This design was run with a modified .lib file in place of the original IHP SG13G2 PDK's. Gate delays, capacitances and power were changed (see the excerpt below), so these are not the results of the original IHP SG13G2. The PDK's .lef, .gds and wire RC files are unchanged.

**src/rtl/spi_slave.sv**
```systemverilog
// -----------------------------------------------------------------------------
// spi_slave
//
// SPI slave front-end for a small RAM. A transaction is framed by ss_n_i low.
// Each frame is 10 bits, MSB first: [9:8] command, [7:0] address/data.
// Bit 9 selects write (0) or read (1). A read is split into two frames: the
// first carries the read address (READ_ADD), the second is a dummy frame
// (READ_DATA). After the dummy frame the slave waits for the RAM to return a
// byte on tx_data_i/tx_valid_i and shifts it out on miso_o, MSB first.
//
// Ports:
//   clk         system clock; mosi_i sampled and miso_o driven on rising edge
//   rst_n       asynchronous active-low reset
//   ss_n_i      slave select, active low
//   mosi_i      serial data in, MSB first
//   miso_o      serial read data out, MSB first; 0 when not shifting
//   rx_data_o   last completed 10-bit frame
//   rx_valid_o  one-cycle strobe, rx_data_o updated
//   tx_data_i   read data from the RAM
//   tx_valid_i  tx_data_i valid strobe
//
// Configuration:
//   SPI_CMD_CHECK_EN  when defined, a completed frame whose command bits [9:8]
//                     disagree with the receiving state is dropped (no strobe,
//                     rx_data_o and the read-address flag untouched) and the
//                     FSM returns to IDLE. When undefined every completed frame
//                     is strobed.
// -----------------------------------------------------------------------------
module spi_slave (
    input  logic       clk,
    input  logic       rst_n,
    input  logic       ss_n_i,
    input  logic       mosi_i,
    output logic       miso_o,
    output logic [9:0] rx_data_o,
    output logic       rx_valid_o,
    input  logic [7:0] tx_data_i,
    input  logic       tx_valid_i
);

    typedef enum logic [2:0] {
        StIdle     = 3'd0,
        StChkCmd   = 3'd1,
        StWrite    = 3'd2,
        StReadAdd  = 3'd3,
        StReadData = 3'd4
    } state_e;

    state_e      state_q;
    logic [8:0]  frame_q;        // bits 9..1 of the frame in flight
    logic [3:0]  bit_cnt_q;      // bits shifted in since CHK_CMD
    logic        frame_done_q;   // frame complete, stop shifting until SS_n rises
    logic        rd_addr_seen_q; // a READ_ADD frame was accepted, next read is data
    logic [7:0]  tx_shift_q;     // remaining read bits, next bit in [7]
    logic [2:0]  tx_cnt_q;       // read bits still to present after the current one
    logic        tx_busy_q;      // miso_o is carrying read data
    logic        tx_done_q;      // read byte already sent in this window
    logic        miso_q;
    logic [9:0]  rx_data_q;
    logic        rx_valid_q;

    logic [9:0]  frame_full;
    logic        cmd_ok;

    // Full frame as it would stand after the current edge captures bit 0.
    always_comb begin
        frame_full = {frame_q, mosi_i};
    end

`ifdef SPI_CMD_CHECK_EN
    // frame_q[8:7] are frame bits [9:8] at the moment bit 0 arrives.
    always_comb begin
        cmd_ok = 1'b0;
        case (state_q)
            StWrite:    cmd_ok = ~frame_q[8];
            StReadAdd:  cmd_ok = (frame_q[8:7] == 2'b10);
            StReadData: cmd_ok = (frame_q[8:7] == 2'b11);
            default:    cmd_ok = 1'b0;
        endcase
    end
`else
    always_comb begin
        cmd_ok = 1'b1;
    end
`endif

    always_ff @(posedge clk or negedge rst_n) begin
        if (!rst_n) begin
            state_q        <= StIdle;
            frame_q        <= '0;
            bit_cnt_q      <= '0;
            frame_done_q   <= 1'b0;
            rd_addr_seen_q <= 1'b0;
            tx_shift_q     <= '0;
            tx_cnt_q       <= '0;
            tx_busy_q      <= 1'b0;
            tx_done_q      <= 1'b0;
            miso_q         <= 1'b0;
            rx_data_q      <= '0;
            rx_valid_q     <= 1'b0;
        end else begin
            rx_valid_q <= 1'b0;

            if (ss_n_i) begin
                // Deselect aborts whatever is in flight; rd_addr_seen_q survives
                // so a split read can span two select windows.
                state_q      <= StIdle;
                frame_q      <= '0;
                bit_cnt_q    <= '0;
                frame_done_q <= 1'b0;
                tx_shift_q   <= '0;
                tx_cnt_q     <= '0;
                tx_busy_q    <= 1'b0;
                tx_done_q    <= 1'b0;
                miso_q       <= 1'b0;
            end else begin
                case (state_q)
                    StIdle: begin
                        state_q      <= StChkCmd;
                        frame_q      <= '0;
                        bit_cnt_q    <= '0;
                        frame_done_q <= 1'b0;
                        tx_busy_q    <= 1'b0;
                        tx_done_q    <= 1'b0;
                        miso_q       <= 1'b0;
                    end

                    StChkCmd: begin
                        frame_q      <= {8'b0, mosi_i};
                        bit_cnt_q    <= '0;
                        frame_done_q <= 1'b0;
                        if (!mosi_i) begin
                            state_q <= StWrite;
                        end else if (rd_addr_seen_q) begin
                            state_q <= StReadData;
                        end else begin
                            state_q <= StReadAdd;
                        end
                    end

                    StWrite, StReadAdd, StReadData: begin
                        if (!frame_done_q) begin
                            frame_q   <= frame_full[8:0];
                            bit_cnt_q <= bit_cnt_q + 4'd1;
                            // Count 8 means this edge captures frame bit 0.
                            if (bit_cnt_q == 4'd8) begin
                                frame_done_q <= 1'b1;
                                bit_cnt_q    <= '0;
                                if (cmd_ok) begin
                                    rx_data_q  <= frame_full;
                                    rx_valid_q <= 1'b1;
                                    if (state_q == StReadAdd) begin
                                        rd_addr_seen_q <= 1'b1;
                                    end else if (state_q == StReadData) begin
                                        rd_addr_seen_q <= 1'b0;
                                    end
                                end else begin
                                    state_q <= StIdle;
                                end
                            end
                        end else if (state_q == StReadData) begin
                            if (tx_busy_q) begin
                                // tx_valid_i is deliberately ignored while shifting.
                                if (tx_cnt_q != 3'd0) begin
                                    miso_q     <= tx_shift_q[7];
                                    tx_shift_q <= {tx_shift_q[6:0], 1'b0};
                                    tx_cnt_q   <= tx_cnt_q - 3'd1;
                                end else begin
                                    miso_q    <= 1'b0;
                                    tx_busy_q <= 1'b0;
                                    tx_done_q <= 1'b1;
                                end
                            end else if (!tx_done_q && tx_valid_i) begin
                                // Bit 7 goes out right away; the rest follow.
                                miso_q     <= tx_data_i[7];
                                tx_shift_q <= {tx_data_i[6:0], 1'b0};
                                tx_cnt_q   <= 3'd7;
                                tx_busy_q  <= 1'b1;
                            end
                        end
                    end

                    default: begin
                        state_q <= StIdle;
                    end
                endcase
            end
        end
    end

    assign miso_o     = miso_q;
    assign rx_data_o  = rx_data_q;
    assign rx_valid_o = rx_valid_q;

endmodule

```
**config.mk**
```make
export PLATFORM = ihp-sg13g2
export DESIGN_NAME = spi_slave
export DESIGN_NICKNAME = d
export VERILOG_FILES = /design/src/rtl/spi_slave.sv
export SDC_FILE = /design/constraint.sdc
export NUM_CORES = 1
export LEC_CHECK = 0
export BUFFER_PORTS_ARGS = -buffer_cell sg13g2_buf_2
export CAP_MARGIN = 30
export CORE_ASPECT_RATIO = 0.7
export CORE_UTILIZATION = 35
export DETAILED_ROUTE_END_ITERATION = 6
export LIB_FILES = /design/modified/sg13g2_stdcell_typ_1p20V_25C.lib
export PLACE_DENSITY = 0.63
export REMOVE_ABC_BUFFERS = 1
export SKIP_LAST_GASP = 1
export SYNTH_ARGS = -nofsm -noshare
export SYNTH_HDL_FRONTEND = slang
export SYNTH_SLANG_ARGS = --single-unit
```
**constraint.sdc**
```tcl
create_clock -name clk -period 1.45 [get_ports clk]
set_input_delay 0.145 -clock clk [delete_from_list [all_inputs] [get_ports clk]]
set_output_delay 0.145 -clock clk [all_outputs]
set_load 0.01 [all_outputs]
```
**ihp-sg13g2_excerpts/config.mk**
```make
# Excerpt of ihp-sg13g2/config.mk
# A value set with ?= is a default, which the design's own settings replace.
export DONT_USE_CELLS += \
sg13g2_lgcp_1 \
sg13g2_sighold \
sg13g2_slgcp_1 \
sg13g2_dfrbp_2
export IO_PLACER_V ?= Metal2
export IO_PLACER_H ?= Metal3
export MIN_ROUTING_LAYER    ?= Metal2
export MAX_ROUTING_LAYER    ?= Metal5
```
**ihp-sg13g2_excerpts/tech.lef**
```lef
# Excerpt of ihp-sg13g2/lef/sg13g2_tech.lef
LAYER Metal2
  TYPE ROUTING ;
  DIRECTION VERTICAL ;
  PITCH 0.48 ;
  WIDTH 0.20 ;
END Metal2
LAYER Metal3
  TYPE ROUTING ;
  DIRECTION HORIZONTAL ;
  PITCH 0.42 ;
  WIDTH 0.20 ;
END Metal3
LAYER Metal4
  TYPE ROUTING ;
  DIRECTION VERTICAL ;
  PITCH 0.48 ;
  WIDTH 0.20 ;
END Metal4
LAYER Metal5
  TYPE ROUTING ;
  DIRECTION HORIZONTAL ;
  PITCH 0.42 ;
  WIDTH 0.20 ;
END Metal5
# Excerpt of ihp-sg13g2/lef/sg13g2_stdcell.lef
SITE CoreSite
  CLASS CORE ;
  SIZE 0.48 BY 3.78 ;
END CoreSite
```
**ihp-sg13g2_excerpts/setRC.tcl**
```tcl
# Excerpt of ihp-sg13g2/setRC.tcl
# Resistance in kohm and capacitance in pF, per um of wire. Final timing uses extracted values instead.
set_layer_rc -layer Metal2 -resistance 2.53519E-03 -capacitance 1.69121E-04
set_layer_rc -layer Metal3 -resistance 1.54329E-03 -capacitance 1.82832E-04
set_layer_rc -layer Metal4 -resistance 6.31424E-04 -capacitance 1.66454E-04
set_layer_rc -layer Metal5 -resistance 6.84051E-04 -capacitance 8.57431E-05
set_wire_rc -signal -resistance 2.07259E-03 -capacitance 1.73072E-04
set_wire_rc -clock -resistance 2.48603E-03 -capacitance 1.44812E-04
```
**ihp-sg13g2_excerpts/modified/cells.lib**
```liberty
/* modified .lib: these are not the original PDK's values */
/* An excerpt, not the whole library; the values are the modified ones that the flow read. It holds,
   for a selection of cell families, the type with the most instances after synthesis of run 1. Some
   cells of the worst setup path after layout of run 1 are included. Delay tables are given for some
   arcs of that path, cut to the rows and columns near its slews and loads. Where several tables fit
   an arc's edges, the slowest sets its delay; tables that set no delay on this path are left out.
   Further tables are examples, with their first few index points only. Everything else is left out.
   */
/* /design/modified/sg13g2_stdcell_typ_1p20V_25C.lib (modified) */
library (sg13g2_stdcell_typ_1p20V_25C) {
  delay_model : table_lookup;
  capacitive_load_unit (1,pf);
  leakage_power_unit : "1pW";
  time_unit : "1ns";
  voltage_unit : "1V";
  input_threshold_pct_fall : 50;
  input_threshold_pct_rise : 50;
  nom_voltage : 1.2;
  output_threshold_pct_fall : 50;
  output_threshold_pct_rise : 50;
  slew_lower_threshold_pct_fall : 20;
  slew_lower_threshold_pct_rise : 20;
  slew_upper_threshold_pct_fall : 80;
  slew_upper_threshold_pct_rise : 80;
  power_lut_template (POWER_7x7ds1) {
    variable_1 : input_transition_time;
    variable_2 : total_output_net_capacitance;
  }
  lu_table_template (TIMING_DELAY_7x7ds1) {
    variable_1 : input_net_transition;
    variable_2 : total_output_net_capacitance;
  }
  power_lut_template (passive_POWER_7x1ds1) {
    variable_1 : input_transition_time;
  }
  cell (sg13g2_a21oi_1) {
    area : 9.072;
    cell_leakage_power : 149.965;
    pin (Y) {
      direction : "output";
      function : "!((A1*A2)+B1)";
      timing () {
        related_pin : "A1";
        timing_sense : negative_unate;
        timing_type : combinational;
        cell_rise (TIMING_DELAY_7x7ds1) {
          index_1 ("0.0186, 0.0966");
          index_2 ("0.001, 0.0234");
          values ( \
            "0.0483175, 0.184064", \
            "0.0748272, 0.217497" \
          );
        }
      }
    }
    pin (A1) {
      direction : "input";
      capacitance : 0.00232072;
    }
    pin (A2) {
      direction : "input";
      capacitance : 0.00234811;
    }
    pin (B1) {
      direction : "input";
      capacitance : 0.00221628;
    }
  }
  cell (sg13g2_and2_1) {
    area : 9.072;
    cell_leakage_power : 143.114;
    pin (X) {
      direction : "output";
      function : "(A*B)";
      timing () {
        related_pin : "B";
        timing_sense : positive_unate;
        timing_type : combinational;
        cell_rise (TIMING_DELAY_7x7ds1) {
          index_1 ("0.174, 0.3294");
          index_2 ("0.001, 0.0234, 0.039");
          values ( \
            "0.125317, 0.197564, 0.242141", \
            "0.156329, 0.23115, 0.275648" \
          );
        }
      }
    }
    pin (A) {
      direction : "input";
      capacitance : 0.00205947;
    }
    pin (B) {
      direction : "input";
      capacitance : 0.00205426;
    }
  }
  cell (sg13g2_buf_1) {
    area : 7.2576;
    cell_leakage_power : 165.475;
    pin (X) {
      direction : "output";
      function : "A";
      timing () {
        related_pin : "A";
        timing_sense : positive_unate;
        timing_type : combinational;
        cell_rise (TIMING_DELAY_7x7ds1) {
          index_1 ("0.0186, 0.0966, 0.174");
          index_2 ("0.0234, 0.039, 0.0648");
          values ( \
            "0.0957114, 0.13188, 0.19158", \
            "0.123859, 0.160086, 0.219693", \
            "0.141747, 0.177905, 0.237612" \
          );
        }
      }
    }
    pin (A) {
      direction : "input";
      capacitance : 0.00167491;
    }
  }
  cell (sg13g2_dfrbpq_1) {
    area : 48.9888;
    cell_leakage_power : 878.088;
    pin (Q) {
      direction : "output";
      function : "IQ";
      timing () {
        related_pin : "CLK";
        timing_sense : non_unate;
        timing_type : rising_edge;
        cell_fall (TIMING_DELAY_7x7ds1) {
          index_1 ("0.0186, 0.0966, 0.174");
          index_2 ("0.001, 0.0234, 0.039");
          values ( \
            "0.202113, 0.273945, 0.319288", \
            "0.251381, 0.323377, 0.3689", \
            "0.284502, 0.35646, 0.401933" \
          );
        }
      }
    }
    pin (CLK) {
      direction : "input";
      capacitance : 0.00210496;
      internal_power () {
        rise_power (passive_POWER_7x1ds1) {
          index_1 ("0.0186, 0.0966, 0.174");
          values ( \
            "0.0157969, 0.0152445, 0.0152823" \
          );
        }
      }
    }
    pin (D) {
      direction : "input";
      capacitance : 0.00107891;
    }
    pin (RESET_B) {
      direction : "input";
      capacitance : 0.00386586;
    }
    ff (IQ,IQN) {
      clear : "RESET_B'";
      clocked_on : "CLK";
      next_state : "D";
    }
  }
  cell (sg13g2_inv_1) {
    area : 5.4432;
    cell_leakage_power : 77.4939;
    pin (Y) {
      direction : "output";
      function : "!(A)";
      timing () {
        related_pin : "A";
        timing_sense : negative_unate;
        timing_type : combinational;
        cell_rise (TIMING_DELAY_7x7ds1) {
          index_1 ("0.0186, 0.0966, 0.174");
          index_2 ("0.001, 0.0234, 0.039");
          values ( \
            "0.0203591, 0.0840479, 0.126856", \
            "0.0394351, 0.126105, 0.170619", \
            "0.0489647, 0.15942, 0.209125" \
          );
        }
      }
    }
    pin (A) {
      direction : "input";
      capacitance : 0.00260938;
    }
  }
  cell (sg13g2_mux2_1) {
    area : 18.144;
    cell_leakage_power : 234.022;
    pin (X) {
      direction : "output";
      function : "(!S*A0)+(S*A1)";
      timing () {
        related_pin : "S";
        timing_sense : negative_unate;
        timing_type : combinational;
        when : "(A0 * !A1)";
        cell_fall (TIMING_DELAY_7x7ds1) {
          index_1 ("0.174, 0.3294, 0.6408");
          index_2 ("0.001, 0.0234");
          values ( \
            "0.218391, 0.292843", \
            "0.252874, 0.327432", \
            "0.303311, 0.377897" \
          );
        }
      }
      internal_power () {
        related_pin : "S";
        rise_power (POWER_7x7ds1) {
          index_1 ("0.0186, 0.0966");
          index_2 ("0.001, 0.0234, 0.039");
          values ( \
            "0.0168828, 0.0175907, 0.0176419", \
            "0.0167129, 0.0173849, 0.0174935" \
          );
        }
      }
    }
    pin (A0) {
      direction : "input";
      capacitance : 0.00258591;
    }
    pin (A1) {
      direction : "input";
      capacitance : 0.00268269;
    }
    pin (S) {
      direction : "input";
      capacitance : 0.00469679;
    }
  }
  cell (sg13g2_nand2_1) {
    area : 7.2576;
    cell_leakage_power : 86.9328;
    pin (Y) {
      direction : "output";
      function : "!(A*B)";
      internal_power () {
        related_pin : "B";
        rise_power (POWER_7x7ds1) {
          index_1 ("0.0186, 0.0966");
          index_2 ("0.001, 0.0234, 0.039");
          values ( \
            "0.00257032, 0.00276473, 0.00273221", \
            "0.00236931, 0.00258536, 0.0025922" \
          );
        }
      }
    }
    pin (A) {
      direction : "input";
      capacitance : 0.0023376;
    }
    pin (B) {
      direction : "input";
      capacitance : 0.00241228;
    }
  }
  cell (sg13g2_nand3b_1) {
    area : 12.7008;
    pin (Y) {
      direction : "output";
      function : "!(!A_N*B*C)";
      timing () {
        related_pin : "A_N";
        timing_sense : positive_unate;
        timing_type : combinational;
        cell_rise (TIMING_DELAY_7x7ds1) {
          index_1 ("0.0186, 0.0966, 0.174");
          index_2 ("0.001, 0.0234, 0.039");
          values ( \
            "0.0774201, 0.168495, 0.229593", \
            "0.124569, 0.216537, 0.27784", \
            "0.154512, 0.247102, 0.308488" \
          );
        }
      }
    }
    pin (A_N) {
      direction : "input";
      capacitance : 0.00180027;
    }
    pin (B) {
      direction : "input";
      capacitance : 0.0024082;
    }
    pin (C) {
      direction : "input";
      capacitance : 0.00242177;
    }
  }
  cell (sg13g2_nor2b_1) {
    area : 9.072;
    cell_leakage_power : 246.188;
    pin (Y) {
      direction : "output";
      function : "!(A+!B_N)";
    }
    pin (A) {
      direction : "input";
      capacitance : 0.00216338;
    }
    pin (B_N) {
      direction : "input";
      capacitance : 0.00167679;
    }
  }
  cell (sg13g2_nor3_1) {
    area : 9.072;
    pin (Y) {
      direction : "output";
      function : "!(A+B+C)";
      timing () {
        related_pin : "A";
        timing_sense : negative_unate;
        timing_type : combinational;
        cell_rise (TIMING_DELAY_7x7ds1) {
          index_1 ("0.0186, 0.0966");
          index_2 ("0.001, 0.0234, 0.039");
          values ( \
            "0.0821403, 0.294894, 0.440992", \
            "0.109504, 0.324193, 0.470749" \
          );
        }
      }
    }
    pin (A) {
      direction : "input";
      capacitance : 0.00222813;
    }
    pin (B) {
      direction : "input";
      capacitance : 0.00223647;
    }
    pin (C) {
      direction : "input";
      capacitance : 0.00214508;
    }
  }
  cell (sg13g2_o21ai_1) {
    area : 9.072;
    cell_leakage_power : 129.173;
    pin (Y) {
      direction : "output";
      function : "!((A1+A2)*B1)";
      timing () {
        related_pin : "A1";
        timing_sense : negative_unate;
        timing_type : combinational;
        cell_rise (TIMING_DELAY_7x7ds1) {
          index_1 ("0.0186, 0.0966");
          index_2 ("0.001, 0.0234, 0.039");
          values ( \
            "0.0681783, 0.2281, 0.337604", \
            "0.0972553, 0.261153, 0.370945" \
          );
        }
      }
    }
    pin (A1) {
      direction : "input";
      capacitance : 0.00249495;
    }
    pin (A2) {
      direction : "input";
      capacitance : 0.00247204;
    }
    pin (B1) {
      direction : "input";
      capacitance : 0.00237513;
    }
  }
  cell (sg13g2_or2_1) {
    area : 9.072;
    cell_leakage_power : 202.215;
    pin (X) {
      direction : "output";
      function : "(A+B)";
      timing () {
        related_pin : "A";
        timing_sense : positive_unate;
        timing_type : combinational;
        cell_rise (TIMING_DELAY_7x7ds1) {
          index_1 ("0.0186, 0.0966");
          index_2 ("0.001, 0.0234, 0.039");
          values ( \
            "0.0721494, 0.156596, 0.212191", \
            "0.119719, 0.204836, 0.260498" \
          );
        }
      }
    }
    pin (A) {
      direction : "input";
      capacitance : 0.00234531;
    }
    pin (B) {
      direction : "input";
      capacitance : 0.00218226;
    }
  }
  cell (sg13g2_xnor2_1) {
    area : 14.5152;
    cell_leakage_power : 181.133;
    pin (Y) {
      direction : "output";
      function : "!(A^B)";
      timing () {
        related_pin : "A";
        timing_sense : non_unate;
        timing_type : combinational;
        cell_rise (TIMING_DELAY_7x7ds1) {
          index_1 ("0.0186, 0.0966, 0.174");
          index_2 ("0.001, 0.0234");
          values ( \
            "0.055484, 0.190143", \
            "0.0835766, 0.222955", \
            "0.101028, 0.251294" \
          );
        }
      }
    }
    pin (A) {
      direction : "input";
      capacitance : 0.00489096;
    }
    pin (B) {
      direction : "input";
      capacitance : 0.00442683;
    }
  }
}
```
(results with the modified .lib)
* Use of the excerpt's cells after synthesis of run 1
Cells by type:
- dfrbpq_1 | number 42, area 2057.5 um2
- nand2_1 | number 28, area 203.2 um2
- mux2_1 | number 17, area 308.4 um2
- a21oi_1 | number 17, area 154.2 um2
- o21ai_1 | number 16, area 145.2 um2
- nor2b_1 | number 11, area 99.8 um2
- and2_1 | number 9, area 81.6 um2
- inv_1 | number 9, area 49.0 um2
- buf_1 | number 7, area 50.8 um2
- nor3_1 | number 6, area 54.4 um2
- or2_1 | number 3, area 27.2 um2
- nand3b_1 | number 2, area 25.4 um2
- xnor2_1 | number 1, area 14.5 um2
- types not in the excerpt (15) | number 48, area 528.0 um2
- total | number 216, area 3799.4 um2

* Slew, load and delay along the final worst setup path of run 1
With extracted wires. A load is pins plus wire; the timer also models wire resistance, so a delay can differ from the table's value at that load.
Launch: kind register to register, clock arrival at the launching flip-flop 0.1774 ns
Arc by arc:
- dfrbpq_1 | arc CLK->Q, edges rise->fall, wire delay to the input 0.0000 ns, slew at the input 0.0346 ns, load capacitance 0.0170 pF, arc delay 0.2634 ns
- nor3_1 | arc A->Y, edges fall->rise, wire delay to the input 0.0002 ns, slew at the input 0.0785 ns, load capacitance 0.0128 pF, arc delay 0.2154 ns
- and2_1 | arc B->X, edges rise->rise, wire delay to the input 0.0002 ns, slew at the input 0.2057 ns, load capacitance 0.0063 pF, arc delay 0.1489 ns
- nand3b_1 | arc A_N->Y, edges rise->rise, wire delay to the input 0.0001 ns, slew at the input 0.0432 ns, load capacitance 0.0022 pF, arc delay 0.0971 ns
- buf_1 | arc A->X, edges rise->rise, wire delay to the input 0.0000 ns, slew at the input 0.0571 ns, load capacitance 0.0510 pF, arc delay 0.1729 ns
- mux2_1 | arc S->X, edges rise->fall, wire delay to the input 0.0012 ns, slew at the input 0.1762 ns, load capacitance 0.0044 pF, arc delay 0.2303 ns
End of the path: arrival time 1.3072 ns, required time 1.4715 ns, setup slack 0.1643 ns

(results with the modified .lib)
==> results of run 1 <==
==> Yosys cell counts <==
cell and count:
inv_1 9, nor2b_1 11, nand2b_1 2, nor4_1 3, mux2_1 17, a21o_2 1
or4_1 1, nor2_1 9, a21oi_1 17, nor3_2 1, nor2_2 2, dfrbpq_1 42
buf_4 2, and3_1 2, or3_1 2, buf_1 7, a21o_1 8, nand2_1 28
and2_1 9, xnor2_1 1, nor3_1 6, o21ai_1 16, buf_2 3, a221oi_1 4
nand3b_1 2, nand4_1 3, or2_1 3, nand3_1 5
==> cells by family after synthesis <==
logic type | count (synthesis)
AOI/OAI and AO/OA | 46
muxes | 17
xor gates and xnor gates | 1
DFF | 42
and+or+nand+nor | 89
buffers and inverters | 21
==> flip-flops by register name, summed over array words and instances (netlist names) <==
register	cells
rx_data_o	10
tx_busy_q	1
bit_cnt_q	4
frame_q	9
rx_valid_o	1
rd_addr_seen_q	1
frame_done_q	1
tx_done_q	1
tx_shift_q	7
tx_cnt_q	3
state_q	3
miso_o	1
==> final cells by class <==
cell class	instances	area share [%]
Inverter	9	1.15
Sequential cell	42	48.4
Clock buffer	15	4.36
Multi-Input combinational cell	153	37.3
Timing Repair Buffer	45	8.75
==> layer usage <==
layer   vias to the layer above  wire length [um]  track usage (%)
Metal5                        -                 0                0
Metal4                        0               110            0.123
Metal3                       23              3000             8.00
Metal2                      728              3320             12.0
Metal1                      876                 -                -
==> power breakdown <==
| group | internal (W) | switching [W] |
|---|---|---|
| clock network | 0.000416 | 0.000219 |
| logic | 0.0000501 | 0.0000528 |
| registers | 0.00226 | 0.00000800 |
==> stage by stage <==
step / util (%) / hold WS, ps / total power (W) / setup TNS [ps]
2_1_floorplan: - / 211 / 0.00234 / -181
3_3_place_gp: 39.5 / 357 / 0.00239 / 0
3_5_place_dp: 39.5 / 354 / 0.00239 / 0
4_1_cts: 41.3 / 172 / 0.00302 / 0
5_1_grt: 41.3 / 174 / 0.00308 / 0
6_report: 41.3 / 184 / 0.00300 / 0
==> worst max-delay path: stages (launching register included) <==
cell and delay [ps]:
dfrbpq_1 260, nor3_1 220, and2_1 150, nand3b_1 100, buf_1 170, mux2_1 230
==> path summary, 6_finish.rpt <==
kind                             start            end  slack, ps  depth (start not counted)
max                        tx_cnt_q[0]  tx_shift_q[2]        160                          5
min                             mosi_i     state_q[2]        180                          3
max reg2reg                tx_cnt_q[0]  tx_shift_q[2]        160                          5
min reg2reg                  tx_done_q      tx_done_q        380                          2
max in group asynchronous        rst_n     frame_q[8]        890                          3
min in group asynchronous        rst_n  tx_shift_q[6]        220                          1
==> flow_metrics.env, run 1 <==
export IMPL_outcome="finished, final reports clean"
export IMPL_setup_violations=0
export IMPL_area_growth_pct=11.8
export IMPL_synth_top_area_share_pct=54.2
export IMPL_rows=22
export IMPL_via_per_inst=6.16
export IMPL_insertion_delay_ps=180
export IMPL_dr_pass1_iters=4
export IMPL_finClkSkew_ps=4.45
export IMPL_multi_input_area_um2=1590
export IMPL_synth_seq_area_share_pct=54.2
export IMPL_period_share_pct=88.7
export IMPL_cts_hold_buf=0
export IMPL_path_class="flip-flop to flip-flop"
export IMPL_final_cells=264
export IMPL_ys_ff_latch=42
export IMPL_regArea_um2=2060
export IMPL_synth_comb_area_leader="simple AND/OR/NAND/NOR gates"
export IMPL_grt_max_degree=9
export IMPL_crit_arrival_ps=1310
export IMPL_h_tree_depth=3
export IMPL_finalMaxSlewViolations=0
export IMPL_post_cts_setup_buffers=0
export IMPL_dp_hpwl_mm=4.85
export IMPL_placed_area_um2=4060
export IMPL_drt_iter0_markers=74
export IMPL_grt_pass1_vias=1715
export IMPL_worst_slew_pin_slew_ps=239
export IMPL_start_kind="flip-flop"
export IMPL_critPathRequiredTime_ps=1470
export IMPL_io_pins=25
export IMPL_dp_cells=249
export IMPL_diodes=0
export IMPL_cp_end_kind="flip-flop"
export IMPL_antenna_found_initial=0
export IMPL_die_area_um2=19500
export IMPL_start_util_pct=36.9
export IMPL_fin_area_um2=4250
export IMPL_cts_buffers=9
export IMPL_nNetsFinal=273
export IMPL_cts_path_max_buffers=2
export IMPL_drc=0
export IMPL_port_buffer_count=24
export IMPL_synth_mux_area_share_pct=8.12
export IMPL_synth_compound_area_share_pct=12.5
export IMPL_drt_wl_total_mm=6.43
export IMPL_grt_remaining_overflow=0
export IMPL_place_congestion=0.446
export IMPL_die_y_um=122
export IMPL_max_freq_ghz=0.778
export IMPL_cts_resized=0
export IMPL_layout_common_cells="dfrbpq_1, buf_2, nand2_1, buf_1"
export IMPL_power_density_nw_per_um2=707
export IMPL_clock_sinks=42
export IMPL_slew_headroom_pct=90.5
export IMPL_n_tap_cell=0
export IMPL_fp_dieW_um=160
export IMPL_synth_area_leaders="dfrbpq_1, mux2_1, nand2_1, a21oi_1, o21ai_1"
export IMPL_grt_pass1_wl_mm=10.6
export IMPL_synth_area_per_cell_um2=17.6
export IMPL_setup_slack_ps=164
export IMPL_clk_pin_slew_worst_paths_ps=30
export IMPL_maxCapViolations=0
export IMPL_hold_viol_final=0
export IMPL_vias=1627
export IMPL_n_fill_cell=659
export IMPL_antenna_left=0
export IMPL_drv_fanout=0
export IMPL_peakVddDrop_mv=7.53
export IMPL_leakage_nw=456
export IMPL_path_max_fanout=8
export IMPL_cts_tree="built"
export IMPL_post_place_ws_ps=154
export IMPL_grt_use_total_pct=4.88
export IMPL_cts_root_buf="buf_4"
export IMPL_synth_warnings=1
export IMPL_yosysUniqueCellTypes=28
export IMPL_post_drt_wl_per_cell_um=24.4
export IMPL_coreArea_um2=10300
export IMPL_holdCritPathClass="input pin to flip-flop"
export IMPL_grt_setup_unrepaired="false"
export IMPL_synth_xor_xnor_area_share_pct=0.382
export IMPL_drive_gt1_share_pct=16.7
export IMPL_yosys_area_top_type="dfrbpq_1"
export IMPL_min_period_ps=1290
export IMPL_synthCells=216
export IMPL_final_common_cell="dfrbpq_1"
export IMPL_synthesis_area_um2=3800
export IMPL_yosys_area_share_simple_pct=20.8
Power figures use the tool's default switching activity.
==> run 2: changes to the inputs <==
--- a/config.mk
+++ b/config.mk
@@ -7,11 +7,13 @@
 export LEC_CHECK = 0
 export BUFFER_PORTS_ARGS = -buffer_cell sg13g2_buf_2
 export CAP_MARGIN = 30
+export CELL_PAD_IN_SITES_DETAIL_PLACEMENT = 1
+export CELL_PAD_IN_SITES_GLOBAL_PLACEMENT = 1
 export CORE_ASPECT_RATIO = 0.7
 export CORE_UTILIZATION = 35
 export DETAILED_ROUTE_END_ITERATION = 6
 export LIB_FILES = /design/modified/sg13g2_stdcell_typ_1p20V_25C.lib
-export PLACE_DENSITY = 0.63
+export PLACE_DENSITY = 0.73
 export REMOVE_ABC_BUFFERS = 1
 export SKIP_LAST_GASP = 1
 export SYNTH_ARGS = -nofsm -noshare
==> constraint.sdc (replaced) <==
create_clock -name clk -period 1.45 [get_ports clk]
set_input_delay 0.0725 -clock clk [delete_from_list [all_inputs] [get_ports clk]]
set_output_delay 0.0725 -clock clk [all_outputs]
set_load 0.01 [all_outputs]
(results with the modified .lib)
==> run 2 against run 1 <==
Compared with the run above: cell area is 0.85% higher; power is 0.47% higher; die area stayed put; critical endpoint is now rx_data_o[0]; largest power group unchanged; highest routed layer unchanged.
==> flow_metrics.env, run 2 (synthesis gave the netlist of run 1 again) <==
export IMPL_worst_slew_pin_slew_ps=227
export IMPL_place_congestion=0.447
export IMPL_maxCapViolations=0
export IMPL_outcome="finished, final reports clean"
export IMPL_p_sw_w=0.000294
export IMPL_setup_violations=0
export IMPL_leakage_nw=430
export IMPL_vias=1645
export IMPL_grt_remaining_overflow=0
export IMPL_start_kind="flip-flop"
export IMPL_drt_iter0_markers=78
export IMPL_cts_hold_buf=0
export IMPL_crit_arrival_ps=1360
export IMPL_crit_buf_inv=2
export IMPL_layout_common_cells="dfrbpq_1, buf_2, nand2_1, buf_1"
export IMPL_final_common_cell="dfrbpq_1"
export IMPL_p_seq_share_pct=75.0
export IMPL_io_pins=25
export IMPL_insertion_delay_ps=180
export IMPL_nNetsFinal=278
export IMPL_fp_dieW_um=160
export IMPL_cts_resized=0
export IMPL_h_tree_depth=3
export IMPL_grt_pass1_wl_mm=11.1
export IMPL_grt_pass1_vias=1824
export IMPL_path_max_fanout=8
export IMPL_post_drt_wl_per_cell_um=25.1
export IMPL_drive_gt1_share_pct=16.4
export IMPL_critPathRequiredTime_ps=1470
export IMPL_cts_path_max_buffers=2
export IMPL_min_period_ps=1340
export IMPL_cp_end_kind="flip-flop"
export IMPL_finalMaxSlewViolations=0
export IMPL_area_growth_pct=12.8
export IMPL_internal_power_w=0.00272
export IMPL_cp_cell_sequence="nor2_2 > a21o_2 > nand3_1 > buf_1 > buf_1 > mux2_1"
export IMPL_die_area_um2=19500
export IMPL_critPathTopFamily="flip-flops"
export IMPL_crit_top_cell="buf_1"
export IMPL_dp_hpwl_mm=5.10
export IMPL_swShare_pct=9.73
export IMPL_post_cts_setup_buffers=0
export IMPL_grt_max_degree=9
export IMPL_path_class="flip-flop to flip-flop"
export IMPL_p_comb_share_pct=3.5
export IMPL_cts_buffers=9
export IMPL_die_y_um=122
export IMPL_pwr_share_clk_pct=21.5
export IMPL_drc=0
export IMPL_n_fill_cell=732
export IMPL_drv_fanout=0
export IMPL_rows=22
export IMPL_multi_input_area_um2=1590
export IMPL_clk_pin_slew_worst_paths_ps=30
export IMPL_start_util_pct=36.9
export IMPL_cts_root_buf="buf_4"
export IMPL_fin_area_um2=4290
export IMPL_peakVddDrop_mv=7.17
export IMPL_diodes=0
export IMPL_grt_setup_unrepaired="false"
export IMPL_finClkSkew_ps=8.70
export IMPL_regArea_um2=2060
export IMPL_final_core_util_pct=41.6
export IMPL_grt_use_total_pct=5.11
export IMPL_drt_wl_total_mm=6.76
export IMPL_slew_headroom_pct=91.0
export IMPL_placed_area_um2=4100
export IMPL_port_buffer_count=24
export IMPL_cts_tree="built"
export IMPL_antenna_found_initial=0
export IMPL_crit_slowest_cell="dfrbpq_1"
export IMPL_period_share_pct=92.1
export IMPL_dr_pass1_iters=4
export IMPL_largest_reg_flops=10
export IMPL_n_tap_cell=0
export IMPL_cp_slowest_stage_delay_ps=320
export IMPL_coreArea_um2=10300
export IMPL_power_density_nw_per_um2=704
export IMPL_holdCritPathClass="input pin to flip-flop"
export IMPL_max_freq_ghz=0.749
export IMPL_hold_viol_final=0
export IMPL_antenna_left=0
export IMPL_clock_sinks=42
export IMPL_via_per_inst=6.12
## run 2: cell count changes in the layout (fill, tap and decap cells not counted)
cell and change:
buf_1 +5
## run 2: path summary, 6_finish.rpt
check | from | to | slack, ps | cells after the start
min reg2reg | frame_q[6] | frame_q[6] | 390 | 2
min in group asynchronous | rst_n | tx_busy_q | 120 | 1
min | mosi_i | state_q[2] | 100 | 3
max | state_q[0] | rx_data_o[0] | 110 | 6
max in group asynchronous | rst_n | frame_q[8] | 920 | 4
max reg2reg | state_q[0] | rx_data_o[0] | 110 | 6
## run 2: power by group through the flow
stage / sequential (W) / combinational [W] / clock, W
floorplan: 0.00229 / 0.0000485 / 0
detailed placement: 0.00229 / 0.000105 / 0
global placement: 0.00229 / 0.000104 / 0
CTS: 0.00226 / 0.000106 / 0.000670
global route: 0.00226 / 0.000118 / 0.000723
finish: 0.00227 / 0.000105 / 0.000649
## run 2: per-stage QoR
stage | std cells | hold WS, ps | setup WS (ps) | TNS (ps) | total power, W
final | 269 | 105 | 115 | 0 | 0.00302
after CTS | 269 | 96.5 | 98.8 | 0 | 0.00304
after global placement | 254 | 301 | 194 | 0 | 0.00239
after global routing | 269 | 90.1 | 3.77 | 0 | 0.00310
after floorplan | 204 | 139 | -28.8 | -181 | 0.00234
after detailed placement | 254 | 293 | 108 | 0 | 0.00239
## run 2: worst reg2reg max path, delay by kind of cell, from the launching register on
| family | cells | stage delay (ps) |
|---|---|---|
| mux | 1 | 190 |
| buf+inv | 2 | 310 |
| flops | 1 | 320 |
| simple gates | 2 | 180 |
| compound gates | 1 | 170 |
## run 2: area by class of cell
class	count	share of cell area [%]
multi-input cells	153	37.0
repair buffers	50	9.53
inverters	9	1.14
clock buffers	15	4.32
flip-flops and latches	42	48.0
## run 2: per-layer routing
layer	track usage (%)	vias up	routed length [um]
Metal1	-	881	-
Metal2	11.9	748	3340
Metal3	8.97	16	3320
Metal4	0	0	103
Metal5	0	-	0
==> run 3: changes to the inputs <==
--- a/config.mk
+++ b/config.mk
@@ -5,6 +5,7 @@
 export SDC_FILE = /design/constraint.sdc
 export NUM_CORES = 1
 export LEC_CHECK = 0
+export ABC_AREA = 1
 export BUFFER_PORTS_ARGS = -buffer_cell sg13g2_buf_2
 export CAP_MARGIN = 30
 export CELL_PAD_IN_SITES_DETAIL_PLACEMENT = 1
@@ -13,7 +14,7 @@
 export CORE_UTILIZATION = 35
 export DETAILED_ROUTE_END_ITERATION = 6
 export LIB_FILES = /design/modified/sg13g2_stdcell_typ_1p20V_25C.lib
-export PLACE_DENSITY = 0.73
+export PLACE_DENSITY = 0.74
 export REMOVE_ABC_BUFFERS = 1
 export SKIP_LAST_GASP = 1
 export SYNTH_ARGS = -nofsm -noshare
(results with the modified .lib)
==> run 3 against run 2 <==
Compared with the run above: sequential share of layout area barely moved; setup slack improved by 120 ps; area after synthesis rose by 1.1%; cell count rose by 11%; cell area barely moved; clock power fell by 0.8%; via count rose by 3.0%; critical endpoint is now rx_data_o[9]; highest routed layer unchanged.
==> flow_metrics.env, run 3 <==
export IMPL_post_cts_setup_buffers=0
export IMPL_synthCells=250
export IMPL_synthMostInstantiatedCell="inv_1"
export IMPL_finalMaxSlewViolations=0
export IMPL_grt_max_degree=9
export IMPL_peakVddDrop_mv=6.92
export IMPL_crit_top_cell="nor2_2"
export IMPL_place_congestion=0.452
export IMPL_drive_gt1_share_pct=24.1
export IMPL_path_max_fanout=8
export IMPL_critPathTopFamily="simple AND/OR/NAND/NOR gates"
export IMPL_placed_area_um2=4100
export IMPL_vias=1695
export IMPL_n_tap_cell=0
export IMPL_drt_wl_total_mm=7.04
export IMPL_p_comb_share_pct=6.0
export IMPL_outcome="finished, final reports clean"
export IMPL_grt_remaining_overflow=0
export IMPL_power_density_nw_per_um2=732
export IMPL_cts_path_max_buffers=2
export IMPL_cts_buffers=9
export IMPL_grt_use_total_pct=5.17
export IMPL_die_y_um=123
export IMPL_clock_sinks=42
export IMPL_layout_common_cells="inv_1, dfrbpq_1, nor2_1, buf_2, buf_1"
export IMPL_ys_ff_latch=42
export IMPL_insertion_delay_ps=170
export IMPL_cp_slowest_stage_delay_ps=270
export IMPL_crit_buf_inv=1
export IMPL_synth_top_area_share_pct=53.5
export IMPL_swShare_pct=11.0
export IMPL_final_common_cell="inv_1"
export IMPL_port_buffer_count=24
export IMPL_antenna_left=0
export IMPL_post_drt_wl_per_cell_um=23.5
export IMPL_max_freq_ghz=0.820
export IMPL_grt_pass1_wl_mm=11.6
export IMPL_cp_cell_sequence="nor2_2 > nand3_1 > nor2_2 > nand2_2 > buf_1 > nor2_1 > a21oi_2"
export IMPL_h_tree_depth=3
export IMPL_io_pins=25
export IMPL_start_util_pct=37.0
export IMPL_finClkSkew_ps=3.12
export IMPL_synthesis_area_um2=3840
export IMPL_synth_ff_type="dfrbpq_1"
export IMPL_setup_violations=0
export IMPL_cts_hold_buf=0
export IMPL_synth_area_per_cell_um2=15.4
export IMPL_yosysUniqueCellTypes=22
export IMPL_dp_hpwl_mm=5.55
export IMPL_synth_warnings=1
export IMPL_antenna_found_initial=0
export IMPL_final_cells=299
export IMPL_dr_pass1_iters=4
export IMPL_dp_cells=284
export IMPL_internal_power_w=0.00279
export IMPL_rows=22
export IMPL_grt_pass1_vias=1884
export IMPL_slew_headroom_pct=90.7
export IMPL_clk_pin_slew_worst_paths_ps=30
export IMPL_crit_slowest_cell="dfrbpq_1"
export IMPL_synth_area_leaders="dfrbpq_1, inv_1, nor2_1, a21oi_2, nor2_2"
export IMPL_cts_tree="built"
export IMPL_via_per_inst=5.67
export IMPL_path_class="flip-flop to flip-flop"
export IMPL_cp_end_kind="flip-flop"
export IMPL_holdCritPathClass="input pin to flip-flop"
export IMPL_p_seq_share_pct=73.5
export IMPL_yosys_area_top_type="dfrbpq_1"
export IMPL_cts_root_buf="buf_4"
export IMPL_cts_resized=0
export IMPL_p_sw_w=0.000344
export IMPL_grt_setup_unrepaired="false"
export IMPL_leakage_nw=438
export IMPL_fp_dieW_um=160
export IMPL_pwr_share_clk_pct=20.5
export IMPL_coreArea_um2=10400
export IMPL_maxCapViolations=0
export IMPL_diodes=0
export IMPL_whs_ps=77.3
export IMPL_min_period_ps=1220
export IMPL_largest_reg_flops=10
export IMPL_critPathRequiredTime_ps=1470
export IMPL_hold_viol_final=0
export IMPL_drc=0
export IMPL_nNetsFinal=308
export IMPL_setup_slack_ps=231
export IMPL_area_growth_pct=11.4
export IMPL_netlist_top_cells_count="inv_1, dfrbpq_1, nor2_1"
export IMPL_start_kind="flip-flop"
export IMPL_worst_slew_pin_slew_ps=233
export IMPL_drt_iter0_markers=56
export IMPL_period_share_pct=84.1
export IMPL_drv_fanout=0
export IMPL_crit_arrival_ps=1240
export IMPL_synth_seq_area_share_pct=53.5
export IMPL_post_place_ws_ps=256
export IMPL_fin_tns_setup_ps=0
export IMPL_die_area_um2=19700
export IMPL_fin_area_um2=4280
-- run 3: worst paths after layout --
check	start	end	slack (ps)	cells after the start
worst max-delay path	bit_cnt_q[0]	rx_data_o[9]	230	7
worst min-delay path	ss_n_i	tx_cnt_q[0]	80	2
worst max register to register	bit_cnt_q[0]	rx_data_o[9]	230	7
worst min register to register	rd_addr_seen_q	rd_addr_seen_q	340	2
max in group asynchronous	rst_n	tx_shift_q[2]	980	3
min in group asynchronous	rst_n	frame_q[2]	90	1
-- run 3: metal layers --
| metal | vias to the layer above | routed length (um) | global-route usage, % |
|---|---|---|---|
| Metal5 | - | 0 | 0 |
| Metal4 | 0 | 33 | 0 |
| Metal3 | 12 | 3190 | 8.44 |
| Metal2 | 755 | 3820 | 12.7 |
| Metal1 | 928 | - | - |
-- run 3: final cells by class --
class,instances,area [um^2]
inverter,46,254
multi-input combinational,154,1440
timing repair buffer,42,348
clock buffer,15,185
sequential,42,2060
fill,752,6100
-- run 3: worst register-to-register path: stages (launching register included) --
cell and delay, ps:
dfrbpq_1 270, nor2_2 80, nand3_1 180, nor2_2 160, nand2_2 120, buf_1 140
nor2_1 90, a21oi_2 40
-- run 3: logic make-up (layout without fill, tap and decap cells) --
kind of cell | Yosys count | count (layout) | synth area share (%)
buffers and inverters | 54 | 103 | 9.07
AND/OR/NAND/NOR | 105 | 105 | 23.8
AO/OA/AOI/OAI | 49 | 49 | 13.6
flip-flops | 42 | 42 | 53.5
-- run 3: power by group through the flow --
stage | combinational, W | sequential, W | clock [W]
global route | 0.000213 | 0.00231 | 0.000708
finish | 0.000188 | 0.00230 | 0.000644
floorplan | 0.000108 | 0.00232 | 0
global placement | 0.000181 | 0.00232 | 0
detailed placement | 0.000188 | 0.00232 | 0
CTS | 0.000190 | 0.00230 | 0.000665
-- run 3: per-stage QoR --
| stage | util [%] | power (W) |
|---|---|---|
| final | 41.3 | 0.00313 |
| after global routing | 41.3 | 0.00323 |
| after CTS | 41.3 | 0.00316 |
| after detailed placement | 39.5 | 0.00251 |
| after global placement | 39.5 | 0.00250 |
| after floorplan | - | 0.00243 |
